Note: the PDK is modified. The flow below ran on IHP SG13G2 with a modified .lib file, in which the cells' delays, pin capacitances and power were randomly rescaled. The results are therefore not those of the original IHP SG13G2. The other PDK files (.lef, .gds, wire RC) are unchanged.

## src/rtl/prewish5k_input_responder.sv

```systemverilog
// prewish5k_input_responder
// Owns the board's raw user inputs (main button on bit 0 plus up to seven
// further active-high lines). Each bit is synchronised and debounced on its
// own. The debounced state, ANDed with the requested mask, is returned to the
// initiator through a single-cycle STB_I -> STB_O request/acknowledge exchange.
// A free-running counter drives a heartbeat LED.

module prewish5k_input_responder #(
    parameter int unsigned DEBOUNCE_BITS = 4,
    parameter int unsigned ALIVE_BITS    = 22
) (
    input  logic       CLK_I,
    input  logic       RST_I,
    input  logic       STB_I,
    input  logic [7:0] DAT_I,
    output logic       STB_O,
    output logic [7:0] DAT_O,
    input  logic [7:0] i_inputs,
    output logic       o_alive
);

    localparam int unsigned NBITS = 8;

    // Handshake FSM encodings
    localparam logic [1:0] ST_IDLE = 2'd0;
    localparam logic [1:0] ST_BUSY = 2'd1;
    localparam logic [1:0] ST_ACK  = 2'd2;

    // Debounce counter saturation value: reaching it with a further
    // disagreement commits the new level instead of wrapping.
    localparam logic [DEBOUNCE_BITS-1:0] CNT_MAX = '1;

    // Two-stage synchroniser
    logic [NBITS-1:0] sync1_q;
    logic [NBITS-1:0] sync2_q;

    // Debounce state
    logic [NBITS-1:0]         stable_q;
    logic [NBITS-1:0]         stable_d;
    logic [DEBOUNCE_BITS-1:0] cnt_q [NBITS];
    logic [DEBOUNCE_BITS-1:0] cnt_d [NBITS];

    // Handshake state
    logic [1:0]       state_q;
    logic [1:0]       state_d;
    logic [NBITS-1:0] mask_q;
    logic [NBITS-1:0] mask_d;
    logic [NBITS-1:0] dat_q;
    logic [NBITS-1:0] dat_d;
    logic             stb_q;
    logic             stb_d;

    // Heartbeat
    logic [ALIVE_BITS-1:0] alive_q;
    logic [ALIVE_BITS-1:0] alive_d;

    // Bring the asynchronous pads into the CLK_I domain
    always_ff @(posedge CLK_I) begin
        if (RST_I) begin
            sync1_q <= '0;
            sync2_q <= '0;
        end else begin
            sync1_q <= i_inputs;
            sync2_q <= sync1_q;
        end
    end

    // Per-bit debounce: count consecutive disagreements, commit on saturation
    always_comb begin
        stable_d = stable_q;
        for (int unsigned n = 0; n < NBITS; n++) begin
            cnt_d[n] = '0;
            if (sync2_q[n] != stable_q[n]) begin
                if (cnt_q[n] == CNT_MAX) begin
                    stable_d[n] = sync2_q[n];
                    cnt_d[n]    = '0;
                end else begin
                    cnt_d[n] = cnt_q[n] + 1'b1;
                end
            end
        end
    end

    // Debounce registers
    always_ff @(posedge CLK_I) begin
        if (RST_I) begin
            stable_q <= '0;
            for (int unsigned n = 0; n < NBITS; n++) begin
                cnt_q[n] <= '0;
            end
        end else begin
            stable_q <= stable_d;
            for (int unsigned n = 0; n < NBITS; n++) begin
                cnt_q[n] <= cnt_d[n];
            end
        end
    end

    // Request/acknowledge sequencing; STB_I is only looked at in IDLE
    always_comb begin
        state_d = state_q;
        mask_d  = mask_q;
        dat_d   = dat_q;
        stb_d   = stb_q;
        case (state_q)
            ST_IDLE: begin
                if (STB_I) begin
                    mask_d  = DAT_I;
                    state_d = ST_BUSY;
                end
            end
            ST_BUSY: begin
                // Uses the pre-edge stable value; a commit on this same
                // edge shows up only in the following response.
                dat_d   = stable_q & mask_q;
                stb_d   = 1'b1;
                state_d = ST_ACK;
            end
            ST_ACK: begin
                stb_d   = 1'b0;
                state_d = ST_IDLE;
            end
            default: begin
                stb_d   = 1'b0;
                state_d = ST_IDLE;
            end
        endcase
    end

    // Handshake registers; reset aborts any transaction in flight
    always_ff @(posedge CLK_I) begin
        if (RST_I) begin
            state_q <= ST_IDLE;
            mask_q  <= '0;
            dat_q   <= '0;
            stb_q   <= 1'b0;
        end else begin
            state_q <= state_d;
            mask_q  <= mask_d;
            dat_q   <= dat_d;
            stb_q   <= stb_d;
        end
    end

    // Free-running heartbeat, wraps naturally
    always_comb begin
        alive_d = alive_q + 1'b1;
    end

    // Heartbeat register
    always_ff @(posedge CLK_I) begin
        if (RST_I) begin
            alive_q <= '0;
        end else begin
            alive_q <= alive_d;
        end
    end

    assign STB_O   = stb_q;
    assign DAT_O   = dat_q;
    assign o_alive = alive_q[ALIVE_BITS-1];

endmodule
```

## config.mk

```make
export PLATFORM = ihp-sg13g2
export DESIGN_NAME = prewish5k_input_responder
export DESIGN_NICKNAME = d
export VERILOG_FILES = /design/src/rtl/prewish5k_input_responder.sv
export SDC_FILE = /design/constraint.sdc
export NUM_CORES = 1
export LEC_CHECK = 0
export ABC_AREA = 1
export BUFFER_PORTS_ARGS = -buffer_cell sg13g2_buf_2
export CAP_MARGIN = 30
export CORE_MARGIN = 20
export CORE_UTILIZATION = 55
export DETAILED_ROUTE_END_ITERATION = 10
export GPL_TIMING_DRIVEN = 0
export LIB_FILES = /design/modified/sg13g2_stdcell_typ_1p20V_25C.lib
export PLACE_DENSITY = 0.89
export SKIP_LAST_GASP = 1
export SYNTH_ARGS = -nofsm -noshare
export SYNTH_HDL_FRONTEND = slang
export SYNTH_SLANG_ARGS = --single-unit
export TNS_END_PERCENT = 30
```

## constraint.sdc

```tcl
create_clock -name CLK_I -period 2.05 [get_ports CLK_I]
set_input_delay 0.5125 -clock CLK_I [delete_from_list [all_inputs] [get_ports CLK_I]]
set_output_delay 0.5125 -clock CLK_I [all_outputs]
set_load 0.005 [all_outputs]
```

## ihp-sg13g2_excerpts/config.mk

```make
# Excerpt of ihp-sg13g2/config.mk
# A value set with ?= is a default, which the design's own settings replace.
export DONT_USE_CELLS += \
sg13g2_lgcp_1 \
sg13g2_sighold \
sg13g2_slgcp_1 \
sg13g2_dfrbp_2
export IO_PLACER_V ?= Metal2
export IO_PLACER_H ?= Metal3
export MIN_ROUTING_LAYER    ?= Metal2
export MAX_ROUTING_LAYER    ?= Metal5
```

## ihp-sg13g2_excerpts/tech.lef

```lef
# Excerpt of ihp-sg13g2/lef/sg13g2_tech.lef
LAYER Metal2
  TYPE ROUTING ;
  DIRECTION VERTICAL ;
  PITCH 0.48 ;
  WIDTH 0.20 ;
END Metal2
LAYER Metal3
  TYPE ROUTING ;
  DIRECTION HORIZONTAL ;
  PITCH 0.42 ;
  WIDTH 0.20 ;
END Metal3
LAYER Metal4
  TYPE ROUTING ;
  DIRECTION VERTICAL ;
  PITCH 0.48 ;
  WIDTH 0.20 ;
END Metal4
LAYER Metal5
  TYPE ROUTING ;
  DIRECTION HORIZONTAL ;
  PITCH 0.42 ;
  WIDTH 0.20 ;
END Metal5
# Excerpt of ihp-sg13g2/lef/sg13g2_stdcell.lef
SITE CoreSite
  CLASS CORE ;
  SIZE 0.48 BY 3.78 ;
END CoreSite
```

## ihp-sg13g2_excerpts/setRC.tcl

```tcl
# Excerpt of ihp-sg13g2/setRC.tcl
# kohm/um and pF/um, for estimates until the routed wires are extracted.
set_layer_rc -layer Metal2 -resistance 2.53519E-03 -capacitance 1.69121E-04
set_layer_rc -layer Metal3 -resistance 1.54329E-03 -capacitance 1.82832E-04
set_layer_rc -layer Metal4 -resistance 6.31424E-04 -capacitance 1.66454E-04
set_layer_rc -layer Metal5 -resistance 6.84051E-04 -capacitance 8.57431E-05
set_wire_rc -signal -resistance 2.07259E-03 -capacitance 1.73072E-04
set_wire_rc -clock -resistance 2.48603E-03 -capacitance 1.44812E-04
```

## ihp-sg13g2_excerpts/modified/cells.lib

```liberty
/* modified .lib (not the original values) */
/* An excerpt, not the whole library; the values are the modified ones that the flow read. It holds,
   for a selection of cell families, the type with the most instances after synthesis of run 1. Some
   cells of the worst setup path after synthesis of run 1 are included. Some of that path's arcs
   have their delay table, with only the index points near the path's slews and loads. Of an arc's
   conditions, only those that set its delay on the path are kept. The other tables are samples, cut
   to their first index points. Everything else is left out. */
/* /design/modified/sg13g2_stdcell_typ_1p20V_25C.lib (modified) */
library (sg13g2_stdcell_typ_1p20V_25C) {
  delay_model : table_lookup;
  capacitive_load_unit (1,pf);
  leakage_power_unit : "1pW";
  time_unit : "1ns";
  voltage_unit : "1V";
  input_threshold_pct_fall : 50;
  input_threshold_pct_rise : 50;
  nom_voltage : 1.2;
  output_threshold_pct_fall : 50;
  output_threshold_pct_rise : 50;
  slew_lower_threshold_pct_fall : 20;
  slew_lower_threshold_pct_rise : 20;
  slew_upper_threshold_pct_fall : 80;
  slew_upper_threshold_pct_rise : 80;
  power_lut_template (POWER_7x7ds1) {
    variable_1 : input_transition_time;
    variable_2 : total_output_net_capacitance;
  }
  lu_table_template (TIMING_DELAY_7x7ds1) {
    variable_1 : input_net_transition;
    variable_2 : total_output_net_capacitance;
  }
  power_lut_template (passive_POWER_7x1ds1) {
    variable_1 : input_transition_time;
  }
  cell (sg13g2_a21oi_1) {
    area : 9.072;
    cell_leakage_power : 170.571;
    pin (Y) {
      direction : "output";
      function : "!((A1*A2)+B1)";
      max_capacitance : 0.3;
      timing () {
        related_pin : "A1";
        timing_sense : negative_unate;
        timing_type : combinational;
        cell_rise (TIMING_DELAY_7x7ds1) {
          index_1 ("0.0186, 0.0966");
          index_2 ("0.001, 0.0234, 0.039");
          values ( \
            "0.0422192, 0.160833, 0.241862", \
            "0.065383, 0.190046, 0.271457" \
          );
        }
      }
    }
    pin (A1) {
      direction : "input";
      capacitance : 0.0030742;
    }
    pin (A2) {
      direction : "input";
      capacitance : 0.00311048;
    }
    pin (B1) {
      direction : "input";
      capacitance : 0.00293586;
    }
  }
  cell (sg13g2_buf_1) {
    area : 7.2576;
    cell_leakage_power : 257.039;
    pin (X) {
      direction : "output";
      function : "A";
      max_capacitance : 0.3;
      timing () {
        related_pin : "A";
        timing_sense : positive_unate;
        timing_type : combinational;
        cell_rise (TIMING_DELAY_7x7ds1) {
          index_1 ("0.0186, 0.0966, 0.174, 0.3294");
          index_2 ("0.0234, 0.039, 0.0648");
          values ( \
            "0.0830268, 0.114402, 0.16619", \
            "0.107444, 0.13887, 0.190577", \
            "0.122961, 0.154327, 0.206121", \
            "0.145947, 0.177254, 0.228814" \
          );
        }
      }
    }
    pin (A) {
      direction : "input";
      capacitance : 0.00296504;
    }
  }
  cell (sg13g2_dfrbpq_1) {
    area : 48.9888;
    cell_leakage_power : 811.72;
    pin (Q) {
      direction : "output";
      function : "IQ";
      max_capacitance : 0.3;
      timing () {
        related_pin : "CLK";
        timing_sense : non_unate;
        timing_type : rising_edge;
        cell_rise (TIMING_DELAY_7x7ds1) {
          index_1 ("0.0186, 0.0966");
          index_2 ("0.001, 0.0234");
          values ( \
            "0.154749, 0.21934", \
            "0.191944, 0.257105" \
          );
        }
      }
    }
    pin (CLK) {
      direction : "input";
      capacitance : 0.00415452;
      internal_power () {
        rise_power (passive_POWER_7x1ds1) {
          index_1 ("0.0186, 0.0966");
          values ( \
            "0.0115991, 0.0111935" \
          );
        }
      }
    }
    pin (D) {
      direction : "input";
      capacitance : 0.00212943;
    }
    pin (RESET_B) {
      direction : "input";
      capacitance : 0.00762999;
    }
    ff (IQ,IQN) {
      clear : "RESET_B'";
      clocked_on : "CLK";
      next_state : "D";
    }
  }
  cell (sg13g2_inv_1) {
    area : 5.4432;
    cell_leakage_power : 81.9042;
    pin (Y) {
      direction : "output";
      function : "!(A)";
      max_capacitance : 0.3;
      timing () {
        related_pin : "A";
        timing_sense : negative_unate;
        timing_type : combinational;
        cell_rise (TIMING_DELAY_7x7ds1) {
          index_1 ("0.0186, 0.0966, 0.174");
          index_2 ("0.001, 0.0234");
          values ( \
            "0.0121332, 0.0500892", \
            "0.0235017, 0.0751536", \
            "0.029181, 0.0950077" \
          );
        }
      }
      internal_power () {
        related_pin : "A";
        rise_power (POWER_7x7ds1) {
          index_1 ("0.0186, 0.0966");
          index_2 ("0.001, 0.0234");
          values ( \
            "0.00165502, 0.00212826", \
            "0.00165453, 0.00186483" \
          );
        }
      }
    }
    pin (A) {
      direction : "input";
      capacitance : 0.00412913;
    }
  }
  cell (sg13g2_nand2_1) {
    area : 7.2576;
    cell_leakage_power : 112.931;
    pin (Y) {
      direction : "output";
      function : "!(A*B)";
      max_capacitance : 0.3;
    }
    pin (A) {
      direction : "input";
      capacitance : 0.00320338;
    }
    pin (B) {
      direction : "input";
      capacitance : 0.00330571;
    }
  }
  cell (sg13g2_nand3_1) {
    area : 9.072;
    pin (Y) {
      direction : "output";
      function : "!(A*B*C)";
      max_capacitance : 0.3;
      timing () {
        related_pin : "C";
        timing_sense : negative_unate;
        timing_type : combinational;
        cell_fall (TIMING_DELAY_7x7ds1) {
          index_1 ("0.0966, 0.174, 0.3294");
          index_2 ("0.001, 0.0234, 0.039");
          values ( \
            "0.0455911, 0.12307, 0.174455", \
            "0.054939, 0.137601, 0.189663", \
            "0.0677869, 0.162486, 0.217548" \
          );
        }
      }
    }
    pin (A) {
      direction : "input";
      capacitance : 0.00319654;
    }
    pin (B) {
      direction : "input";
      capacitance : 0.00334053;
    }
    pin (C) {
      direction : "input";
      capacitance : 0.00330688;
    }
  }
  cell (sg13g2_nor2_1) {
    area : 7.2576;
    cell_leakage_power : 150.921;
    pin (Y) {
      direction : "output";
      function : "!(A+B)";
      max_capacitance : 0.3;
      timing () {
        related_pin : "A";
        timing_sense : negative_unate;
        timing_type : combinational;
        cell_rise (TIMING_DELAY_7x7ds1) {
          index_1 ("0.0186, 0.0966");
          index_2 ("0.001, 0.0234, 0.039");
          values ( \
            "0.0247493, 0.102021, 0.154991", \
            "0.0387103, 0.120384, 0.173531" \
          );
        }
      }
      internal_power () {
        related_pin : "B";
        rise_power (POWER_7x7ds1) {
          index_1 ("0.0186, 0.0966");
          index_2 ("0.001, 0.0234, 0.039");
          values ( \
            "0.00345672, 0.00410326, 0.00410714", \
            "0.00332763, 0.00371129, 0.00376626" \
          );
        }
      }
    }
    pin (A) {
      direction : "input";
      capacitance : 0.00343597;
    }
    pin (B) {
      direction : "input";
      capacitance : 0.00329854;
    }
  }
  cell (sg13g2_o21ai_1) {
    area : 9.072;
    cell_leakage_power : 203.89;
    pin (Y) {
      direction : "output";
      function : "!((A1+A2)*B1)";
      max_capacitance : 0.3;
      timing () {
        related_pin : "B1";
        timing_sense : negative_unate;
        timing_type : combinational;
        when : "(!A1 * A2)";
        cell_rise (TIMING_DELAY_7x7ds1) {
          index_1 ("0.0186, 0.0966");
          index_2 ("0.001, 0.0234, 0.039");
          values ( \
            "0.0172995, 0.0685496, 0.10306", \
            "0.0329947, 0.097189, 0.132449" \
          );
        }
      }
    }
    pin (A1) {
      direction : "input";
      capacitance : 0.00421444;
    }
    pin (A2) {
      direction : "input";
      capacitance : 0.00417575;
    }
    pin (B1) {
      direction : "input";
      capacitance : 0.00401204;
    }
  }
  cell (sg13g2_or2_1) {
    area : 9.072;
    cell_leakage_power : 142.47;
    pin (X) {
      direction : "output";
      function : "(A+B)";
      max_capacitance : 0.3;
      timing () {
        related_pin : "A";
        timing_sense : positive_unate;
        timing_type : combinational;
        cell_rise (TIMING_DELAY_7x7ds1) {
          index_1 ("0.0186, 0.0966, 0.174");
          index_2 ("0.001, 0.0234, 0.039");
          values ( \
            "0.0462207, 0.10032, 0.135935", \
            "0.0766949, 0.131223, 0.166881", \
            "0.0963475, 0.151588, 0.187213" \
          );
        }
      }
    }
    pin (A) {
      direction : "input";
      capacitance : 0.00313531;
    }
    pin (B) {
      direction : "input";
      capacitance : 0.00291734;
    }
  }
  cell (sg13g2_tiehi) {
    area : 7.2576;
    cell_leakage_power : 76.0666;
    pin (L_HI) {
      direction : "output";
      function : "1";
    }
  }
}
```

The following results are with the modified .lib, not the original.
## The excerpt's cells in the synthesized netlist of run 1

Cells by type:

| cell type | number | total area (um^2) |
|---|---|---|
| dfrbpq_1 | 97 | 4751.9 |
| inv_1 | 73 | 397.4 |
| nor2_1 | 72 | 522.5 |
| nand2_1 | 39 | 283.0 |
| a21oi_1 | 20 | 181.4 |
| o21ai_1 | 16 | 145.2 |
| nand3_1 | 10 | 90.7 |
| buf_1 | 10 | 72.6 |
| or2_1 | 8 | 72.6 |
| tiehi | 1 | 7.3 |
| types not in the excerpt (6) | 83 | 809.2 |
| total | 429 | 7333.8 |

## Slew, load and delay along the worst setup path after synthesis of run 1

No wires, ideal clock.

- Kind: input to register
- Arrival at the input port: 0.5125 ns

Arc by arc:

| cell type | timing arc | edge in and out | input transition (ns) | load capacitance (pF) | arc delay (ns) |
|---|---|---|---|---|---|
| buf_1 | A -> X | fall -> fall | 0.0000 | 0.0330 | 0.0873 |
| inv_1 | A -> Y | fall -> rise | 0.0780 | 0.0094 | 0.0390 |
| buf_1 | A -> X | rise -> rise | 0.0333 | 0.0341 | 0.1091 |
| buf_1 | A -> X | rise -> rise | 0.1057 | 0.0344 | 0.1314 |
| nand3_1 | C -> Y | rise -> fall | 0.1068 | 0.0039 | 0.0569 |
| o21ai_1 | B1 -> Y | fall -> rise | 0.0355 | 0.0021 | 0.0234 |

- Arrival time: 0.9597 ns
- Data required time: 1.9283 ns
- Path slack: 0.9686 ns

The following results are with the modified .lib, not the original.
==> results.toml, run 1 <==
[floorplan]
core_area_um2 = 12600
die_w_um = 155
die_y_um = 155
start_util_pct = 58.1
taps = 0
row_count = 29
fp.dieArea_um2 = 24200
pin_count = 29

[power]
powerDensity_nw_per_um2 = 486
p_leak_nw = 408
clkPwrFrac_pct = 32.8
p_comb_share_pct = 3.0
p_switching_w = 0.000710
p_sw_share_pct = 16.6
peakVddDrop_mv = 6.48
p_seq_share_pct = 64.2
p_int_w = 0.00358
p_total_w = 0.00429

[global_routing]
grt_pass1_wl_um = 18200
grt_pass1_vias = 2950
antenna_found_initial = 0
grtUsageTotal_pct = 6.83
overflow = 0
grt_max_degree = 17

[layout]
area_growth_pct = 20.2
multi_input_area_um2 = 2100
postLayoutCoreUtil_pct = 69.8
finalNonFillerCells = 593
fillCellCount = 578
drive_above_1_share_pct = 8.77
num_antenna_cells = 0
finalNetCount = 599
seqCellArea_um2 = 4750

[logic_synthesis]
ys.warnings.count = 1
synth_simple_gate_area_share_pct = 24.2
synth_seq_cells = 97
yosysSeqAreaShare_pct = 64.8
synth_comb_area_leader = "simple AND/OR/NAND/NOR gates"
ys.flop_type = "dfrbpq_1"
synth_area_leaders = "dfrbpq_1 65%, nor2_1 7.1%, inv_1 5.4%, nor3_1 4.9%, nand2_1 3.9%"
synth_compound_area_share_pct = 4.45
synth_xor_xnor_area_share_pct = 0
synth_mux_area_share_pct = 0
synth_largest_area_cell = "dfrbpq_1"
ys_top_cells_by_count = "97 x dfrbpq_1, 73 x inv_1, 72 x nor2_1, 40 x nor3_1, 39 x nand2_1"
synthCells = 429
syn_area_um2 = 7330
yosysMostFrequentCell = "dfrbpq_1"
avgSynthCellArea_um2 = 17.1
synth_top_cell_area_share_pct = 64.8
yosysUniqueCellTypes = 16

[critical_path]
r2r-start = "alive_q[1]"
critPathMaxFanout = 8
crit_arrival_ps = 1380
worstSetupEndpointType = "flip-flop"
crit_required_ps = 2180
ff2ff_setup_slack_ps = 850
ff2ff_path_depth = 13
regToRegEndpoint = "alive_q[21]"
path_class = "in -> reg"
start_kind = "input port"

[routing]
avgRoutedWirePerCell_um = 19.2
drc = 0
wirelength_um = 11400
via_count = 2962
drtIter0Drc = 142
postRouteAntennaNets = 0
drt_pass1_iterations = 4
via_per_inst = 4.99

[cts]
cts-root-buf = "buf_4"
cts_setup_buffers = 0
cts_tree = "done"
clock_latency_ps = 260
cts.clk_slew.worst_paths_ps = 30
clockBufferDepth = 2
cts_htree_levels = 4
cts_buffers = 17
cts_resized = 0
cts_sinks = 97
ctsHoldBuffers = 0

[sta]
final.setup.tns_ps = 0
max_freq_ghz = 0.801
setup_viol = 0
slew_headroom_pct = 93.1
drv_slew = 0
fin_crit_ps = 1250
rsz0062_at_grt = "no"
worst_pin_slew_ps = 172
fanout_violations = 1
hold_violations = 0
timing.final.crit_share_pct = 60.9
skew_ps = 5.44
holdWs_ps = 231

[status]
status = "complete, but fails checks"
violations = "fanout limit"

[hold_path]
min_path_type = "reg -> reg"
min_path_cells = 1
min_to = "sync2_q[0]"
hp-start = "sync1_q[0]"

[placed_design]
dp_cells = 561
place.port_buffers = 27
dp_hpwl_um = 8950
gp_congestion = 0.488

[job]
maxCapViolations = 0
routing by layer:
metal / wire [um] / vias to the layer above / global-route usage, %
Metal1: - / 1651 / -
Metal4: 488 / 0 / 0.115
Metal5: 0 / - / 0
Metal2: 6550 / 1233 / 18.8
Metal3: 4340 / 78 / 9.53
power groups by stage:
stage	sequential (W)	clock, W	combinational (W)
finish	0.00275	0.00141	0.000129
global route	0.00275	0.00150	0.000144
CTS	0.00275	0.00143	0.000127
detailed placement	0.00277	0	0.000126
global placement	0.00277	0	0.000114
floorplan	0.00277	0	0.0000850
worst max path at each step:
stage	startpoint	end
after global routing	RST_I	DAT_O[6]
final	RST_I	DAT_O[6]
after detailed placement	RST_I	DAT_O[6]
after global placement	RST_I	DAT_O[2]
after floorplan	RST_I	DAT_O[0]
after CTS	RST_I	DAT_O[6]
layout by cell type (no fill, tap or decap), types with 10 or more instances in the layout:
cell / n
tiehi: 97
nor2b_1: 17
nand2_1: 39
inv_1: 88
buf_2: 27
nand3_1: 10
nor2_1: 72
nor3_1: 40
buf_8: 16
buf_1: 19
a21oi_1: 20
nand4_1: 16
dfrbpq_1: 97
o21ai_1: 16
area by class of cell:
type	instances	share of cell area, %
sequential	97	53.9
multi-input combinational	248	23.9
tie	97	7.99
inverter	73	4.51
clock buffer	17	4.45
timing repair buffer	36	3.52
clock inverter	15	0.926
buffer	10	0.823
through the flow:
step | setup slack (ps) | area (um2)
final | 801 | 8810
after detailed placement | 506 | 8340
after CTS | 771 | 8810
after floorplan | 969 | 8030
after global routing | 716 | 8810
after global placement | 752 | 8280
critical path: stages:
cell,delay (ps)
buf_1,50
buf_1,120
inv_1,60
buf_1,90
buf_1,170
buf_1,120
buf_1,150
nand3_1,70
o21ai_1,40
logic make-up (layout without fill, tap and decap cells):
logic type             Yosys count  in the layout
AOI/OAI and AO/OA               36             36
other                            1             97
buffers and inverters           83            151
and+or+nand+nor                212            212
DFF                             97             97
flip-flops by register name, indices dropped and copies added, names as in the netlist:
| signal | count |
|---|---|
| DAT_O | 8 |
| STB_O | 1 |
| alive_q | 22 |
| cnt_q | 32 |
| mask_q | 8 |
| stable_q | 8 |
| state_q | 2 |
| sync1_q | 8 |
| sync2_q | 8 |
Note: power is estimated with default switching activity, not from simulation.
==> run 2: changes to the inputs <==
CORE_UTILIZATION = 53   (was 55)
PLACE_DENSITY = 0.9   (was 0.89)
clock period = 1 ns   (was 2.05 ns; I/O delays follow)
The following results are with the modified .lib, not the original.
==> run 2 against run 1 <==
  * The run ends with fanout limit, setup timing unresolved
  * Worst hold slack got worse by 140 ps
  * Register-to-register slack got worse by 920 ps
  * Setup slack worse by 870 ps
  * Cell count grew 6.6%
  * Flip-flop and latch count stayed put
  * Sequential power rose by 110%
  * Routed wire length is 7.1% higher
  * First-iteration DRC count is 9.2% higher
  * Non-clock buffer count is 39 higher
  * Critical path depth increased by 7
  * Count of clock-buffer cells in the layout unchanged
  * Critical endpoint is now alive_q[10]
==> results.toml, run 2 (synthesized netlist as in run 1, its figures left out) <==
[status]
status = "complete, but fails checks"
violations = "fanout limit, setup timing"

[global_routing]
overflow = 0
grt_pass1_wl_um = 19600
grt_max_degree = 17
grt_pass1_vias = 3137
grtUsageTotal_pct = 7.15
antenna_found_initial = 0

[routing]
drt-metal2-wl_um = 7130
via_per_inst = 4.95
avgRoutedWirePerCell_um = 19.3
drtIter0Drc = 155
wirelength_um = 12200
postRouteAntennaNets = 0
metal4_length_um = 472
drc = 0
via_count = 3131
drt_pass1_iterations = 4
wl_metal3_um = 4580

[layout]
finalNetCount = 638
largest_reg_flops = 32
layout_common_cells = "97 x tiehi, 94 x dfrbpq_1, 88 x inv_1"
fillCellCount = 632
layout_commonest_cell = "tiehi"
regMostFlops = "cnt_q"
area_growth_pct = 24.4
drive_above_1_share_pct = 9.34
num_antenna_cells = 0
reg_top3 = "cnt_q (32), alive_q (22)"

[critical_path]
path_class = "reg -> reg"
crit_required_ps = 1150
slowest_delay_ps = 190
critPathMostFrequentCell = "buf_1"
crit_arrival_ps = 1220
path_cells = "nand2_2 > nor2b_2 > nand4_1 > nor2b_2 > nand4_1 > buf_1 > buf_1 > buf_1 > buf_1 > buf_1 > buf_1 > buf_1 > buf_1 > inv_1 > nor2_1 > nor3_2"
worstSetupEndpointType = "flip-flop"
critPathMaxFanout = 2
start_kind = "flip-flop"
cpMaxStageDelayCell = "dfrbpq_2"

[power]
p_total_w = 0.00880
p_int_w = 0.00734
p_sw_share_pct = 16.5
powerDensity_nw_per_um2 = 964
p_switching_w = 0.00146
p_leak_nw = 442
p_seq_share_pct = 64.1
peakVddDrop_mv = 10.4
clkPwrFrac_pct = 32.7
p_comb_share_pct = 3.1

[placed_design]
dp_hpwl_um = 9140
gp_congestion = 0.487
place.port_buffers = 27
place_ws_ps = -229

[cts]
cts_htree_levels = 4
cts.clk_slew.worst_paths_ps = 30
cts_buffers = 17
ctsHoldBuffers = 0
cts-root-buf = "buf_4"
clock_latency_ps = 260
clockBufferDepth = 2
cts_tree = "done"
cts_sinks = 97

[sta]
timing.final.crit_share_pct = 107
setup_viol = 9
drv_slew = 0
slew_headroom_pct = 93.1
rsz0062_at_grt = "yes"
skew_ps = 4.73
fanout_violations = 1
fin_crit_ps = 1070
final.setup.tns_ps = -454
timing.final.ws_setup_ps = -70.8
hold_violations = 0
max_freq_ghz = 0.934
worst_pin_slew_ps = 174

[floorplan]
pin_count = 29
row_count = 30
taps = 0
core_area_um2 = 13300
start_util_pct = 55.2
die_y_um = 158
die_w_um = 158
fp.dieArea_um2 = 24800

[job]
maxCapViolations = 0

[hold_path]
min_path_type = "in -> reg"
run 2: changes by cell type in the layout (fill, tap and decap cells not counted):
cell / change
nor3_1: -2
buf_1: +37
dfrbpq_2: +3
dfrbpq_1: -3
buf_2: +2
nor3_2: +2
run 2: cell type report:
class                      count  area [um2]  share of cell area, %
timing repair buffer          75         597                   6.54
buffer                        10        72.6                  0.796
clock buffer                  17         392                   4.30
tie                           97         704                   7.72
clock inverter                15        81.6                  0.895
inverter                      73         397                   4.36
multi-input combinational    248        2120                   23.2
sequential                    97        4760                   52.2
run 2: power groups by stage:
stage / clock, W / sequential [W] / combinational, W
floorplan: 0 / 0.00568 / 0.000174
global placement: 0 / 0.00568 / 0.000234
detailed placement: 0 / 0.00569 / 0.000257
CTS: 0.00293 / 0.00564 / 0.000262
global route: 0.00308 / 0.00564 / 0.000304
finish: 0.00288 / 0.00564 / 0.000275
run 2: routing by layer:
layer   share of wire (%)  global-route usage (%)
Metal2                 59                    19.6
Metal3                 38                    9.85
Metal4                3.9                   0.355
Metal5                  0                       0
run 2: worst paths after layout:
path | from | to | slack (ps) | cells after the start
setup / recovery | alive_q[0] | alive_q[10] | -70 | 16
hold / removal | i_inputs[6] | sync1_q[6] | 90 | 2
setup reg to reg | alive_q[0] | alive_q[10] | -70 | 16
hold reg to reg | sync1_q[1] | sync2_q[1] | 230 | 1
run 2: worst max-delay path: cells and delay by family, from the launching register on:
kind,cells,cell delay [ps]
simple gates,7,370
flops,1,190
buf+inv,9,390
run 2: repair_timing:
| item | 4_1_cts | 5_1_grt |
|---|---|---|
| pin swaps | 3 | 2 |
| endpoints found under the setup margin | 6 | 19 |
| setup buffers | 43 | 4 |
| resized for setup | 2 | 4 |
run 2: stage by stage:
stage / cell area [um2] / hold WS, ps / instances / utilization, %
floorplan: 8030 / 220 / 525 / -
global placement: 8280 / 222 / 552 / 62.3
detailed placement: 8340 / 223 / 561 / 62.8
CTS: 9110 / 74.7 / 633 / 68.6
global route: 9120 / 61.9 / 632 / 68.7
finish: 9120 / 94.4 / 632 / 68.7
==> run 3: changes to the inputs <==
CORE_MARGIN = default   (was 20)
CORE_UTILIZATION = 55   (was 53)
PLACE_DENSITY = 0.89   (was 0.9)
clock period = 1.2 ns   (was 1 ns; I/O delays follow)
The following results are with the modified .lib, not the original.
==> run 3 against run 2 <==
  * The run ends with fanout limit unresolved
  * Register-to-register slack better by 90 ps
  * Sequential share of layout area rose by 1.4 points
  * Sequential power fell by 17%
==> results.toml, run 3 (synthesized netlist as in run 1, its figures left out) <==
[critical_path]
cpMaxStageDelayCell = "dfrbpq_2"
worstSetupEndpoint = "alive_q[21]"
path_class = "reg -> reg"
r2r-start = "alive_q[0]"
start_kind = "flip-flop"
critPathMaxFanout = 5
crit_required_ps = 1350
crit_arrival_ps = 1330
ff2ff_path_depth = 13
critPathMostFrequentCell = "nor2b_2"
regToRegEndpoint = "alive_q[21]"
worstSetupEndpointType = "flip-flop"
cp.depth = 13
path_cells = "nand2_2 > nor2b_2 > nand4_1 > nor2b_2 > nand4_1 > nor2b_2 > nand4_1 > nor2b_2 > nand4_1 > nor2b_2 > nand3_1 > nand2b_1 > nor2b_2"
critPathLaunch = "alive_q[0]"
slowest_delay_ps = 190
path_buf_inv = 0
cpLargestDelayFamily = "simple AND/OR/NAND/NOR gates"
ff2ff_setup_slack_ps = 20

[global_routing]
overflow = 0
grt_pass1_wl_um = 19100
grt_pass1_vias = 3095
grtUsageTotal_pct = 7.65
antenna_found_initial = 0
grt_max_degree = 17

[sta]
fanout_violations = 1
fin_crit_ps = 1180
drv_slew = 0
slew_headroom_pct = 93.0
setup_viol = 0
hold_violations = 0
timing.final.ws_setup_ps = 18.6
worst_pin_slew_ps = 175
timing.final.crit_share_pct = 98.5
skew_ps = 5.55
rsz0062_at_grt = "yes"
max_freq_ghz = 0.846

[layout]
area_growth_pct = 21.1
num_antenna_cells = 0
reg_top3 = "cnt_q (32), alive_q (22)"
drive_above_1_share_pct = 8.97
largest_reg_flops = 32
postLayoutCoreUtil_pct = 68.0
layout_common_cells = "97 x tiehi, 95 x dfrbpq_1, 88 x inv_1"
finalNonFillerCells = 602
regMostFlops = "cnt_q"
layout_commonest_cell = "tiehi"
design_area_um2 = 8880
finalNetCount = 608

[floorplan]
die_y_um = 150
start_util_pct = 56.1
die_w_um = 150
row_count = 30
taps = 0
core_area_um2 = 13100
fp.dieArea_um2 = 22600
pin_count = 29

[power]
p_switching_w = 0.00121
peakVddDrop_mv = 11.3
clkPwrFrac_pct = 32.8
p_comb_share_pct = 3.0
p_int_w = 0.00611
p_seq_share_pct = 64.2
powerDensity_nw_per_um2 = 824
p_leak_nw = 439
p_sw_share_pct = 16.5

[placed_design]
dp_cells = 561
place_ws_ps = -61.3
dpl_cell_area_um2 = 8340
dp_hpwl_um = 8830
gp_congestion = 0.485
place.port_buffers = 27

[hold_path]
min_path_cells = 2
min_path_type = "in -> reg"

[cts]
cts_htree_levels = 4
ctsHoldBuffers = 0
clockBufferDepth = 2
cts-root-buf = "buf_4"
cts.clk_slew.worst_paths_ps = 30
cts_tree = "done"
cts_buffers = 17
clock_latency_ps = 270
cts_sinks = 97

[routing]
drc = 0
postRouteAntennaNets = 0
via_per_inst = 5.04
drtIter0Drc = 210
via_count = 3034
drt_pass1_iterations = 4
avgRoutedWirePerCell_um = 19.2
wirelength_um = 11600

[status]
status = "complete, but fails checks"
violations = "fanout limit"

[job]
maxCapViolations = 0
-- run 3: repair_timing --
action | CTS | global route
setup buffers | 1 | 8
setup endpoints to repair | 1 | 5
pin swaps | 0 | 0
gates cloned | 0 | 0
hold endpoints to repair | 0 | 0
gates resized for setup | 0 | 2
-- run 3: cell type report --
cell class	count	area (um2)
clock buffers	17	392
flip-flops and latches	97	4760
plain buffers	10	72.6
clock inverters	15	81.6
repair buffers	45	376
multi-input cells	248	2100
fillers	614	4180
inverters	73	397
tie cells	97	704
-- run 3: worst min-delay path by stage --
stage / endpoint / startpoint / slack (ps)
floorplan: sync2_q[0] / sync1_q[0] / 220
global placement: sync2_q[0] / sync1_q[0] / 220
detailed placement: sync2_q[6] / sync1_q[6] / 220
CTS: sync1_q[4] / i_inputs[4] / 120
global route: sync1_q[0] / i_inputs[0] / 110
finish: sync1_q[4] / i_inputs[4] / 140
-- run 3: through the flow --
step	hold slack (ps)	power [W]	setup TNS, ps
after global routing	114	0.00752	-218
after detailed placement	224	0.00495	-355
after floorplan	220	0.00488	0
after CTS	122	0.00735	0
after global placement	222	0.00493	0
final	140	0.00732	0
-- run 3: layer usage --
layer / up-vias / global-route usage (%) / routed length (um)
Metal1: 1675 / - / -
Metal4: 7 / 0.387 / 415
Metal5: - / 0 / 39
Metal2: 1282 / 20.7 / 6680
Metal3: 70 / 10.7 / 4460
-- run 3: power by group through the flow --
stage          Combinational [W]  Sequential (W)  Clock, W
4_1_cts                 0.000215         0.00470   0.00243
6_report                0.000221         0.00470   0.00240
3_5_place_dp            0.000213         0.00474         0
3_3_place_gp            0.000195         0.00473         0
2_1_floorplan           0.000145         0.00473         0
5_1_grt                 0.000249         0.00470   0.00257
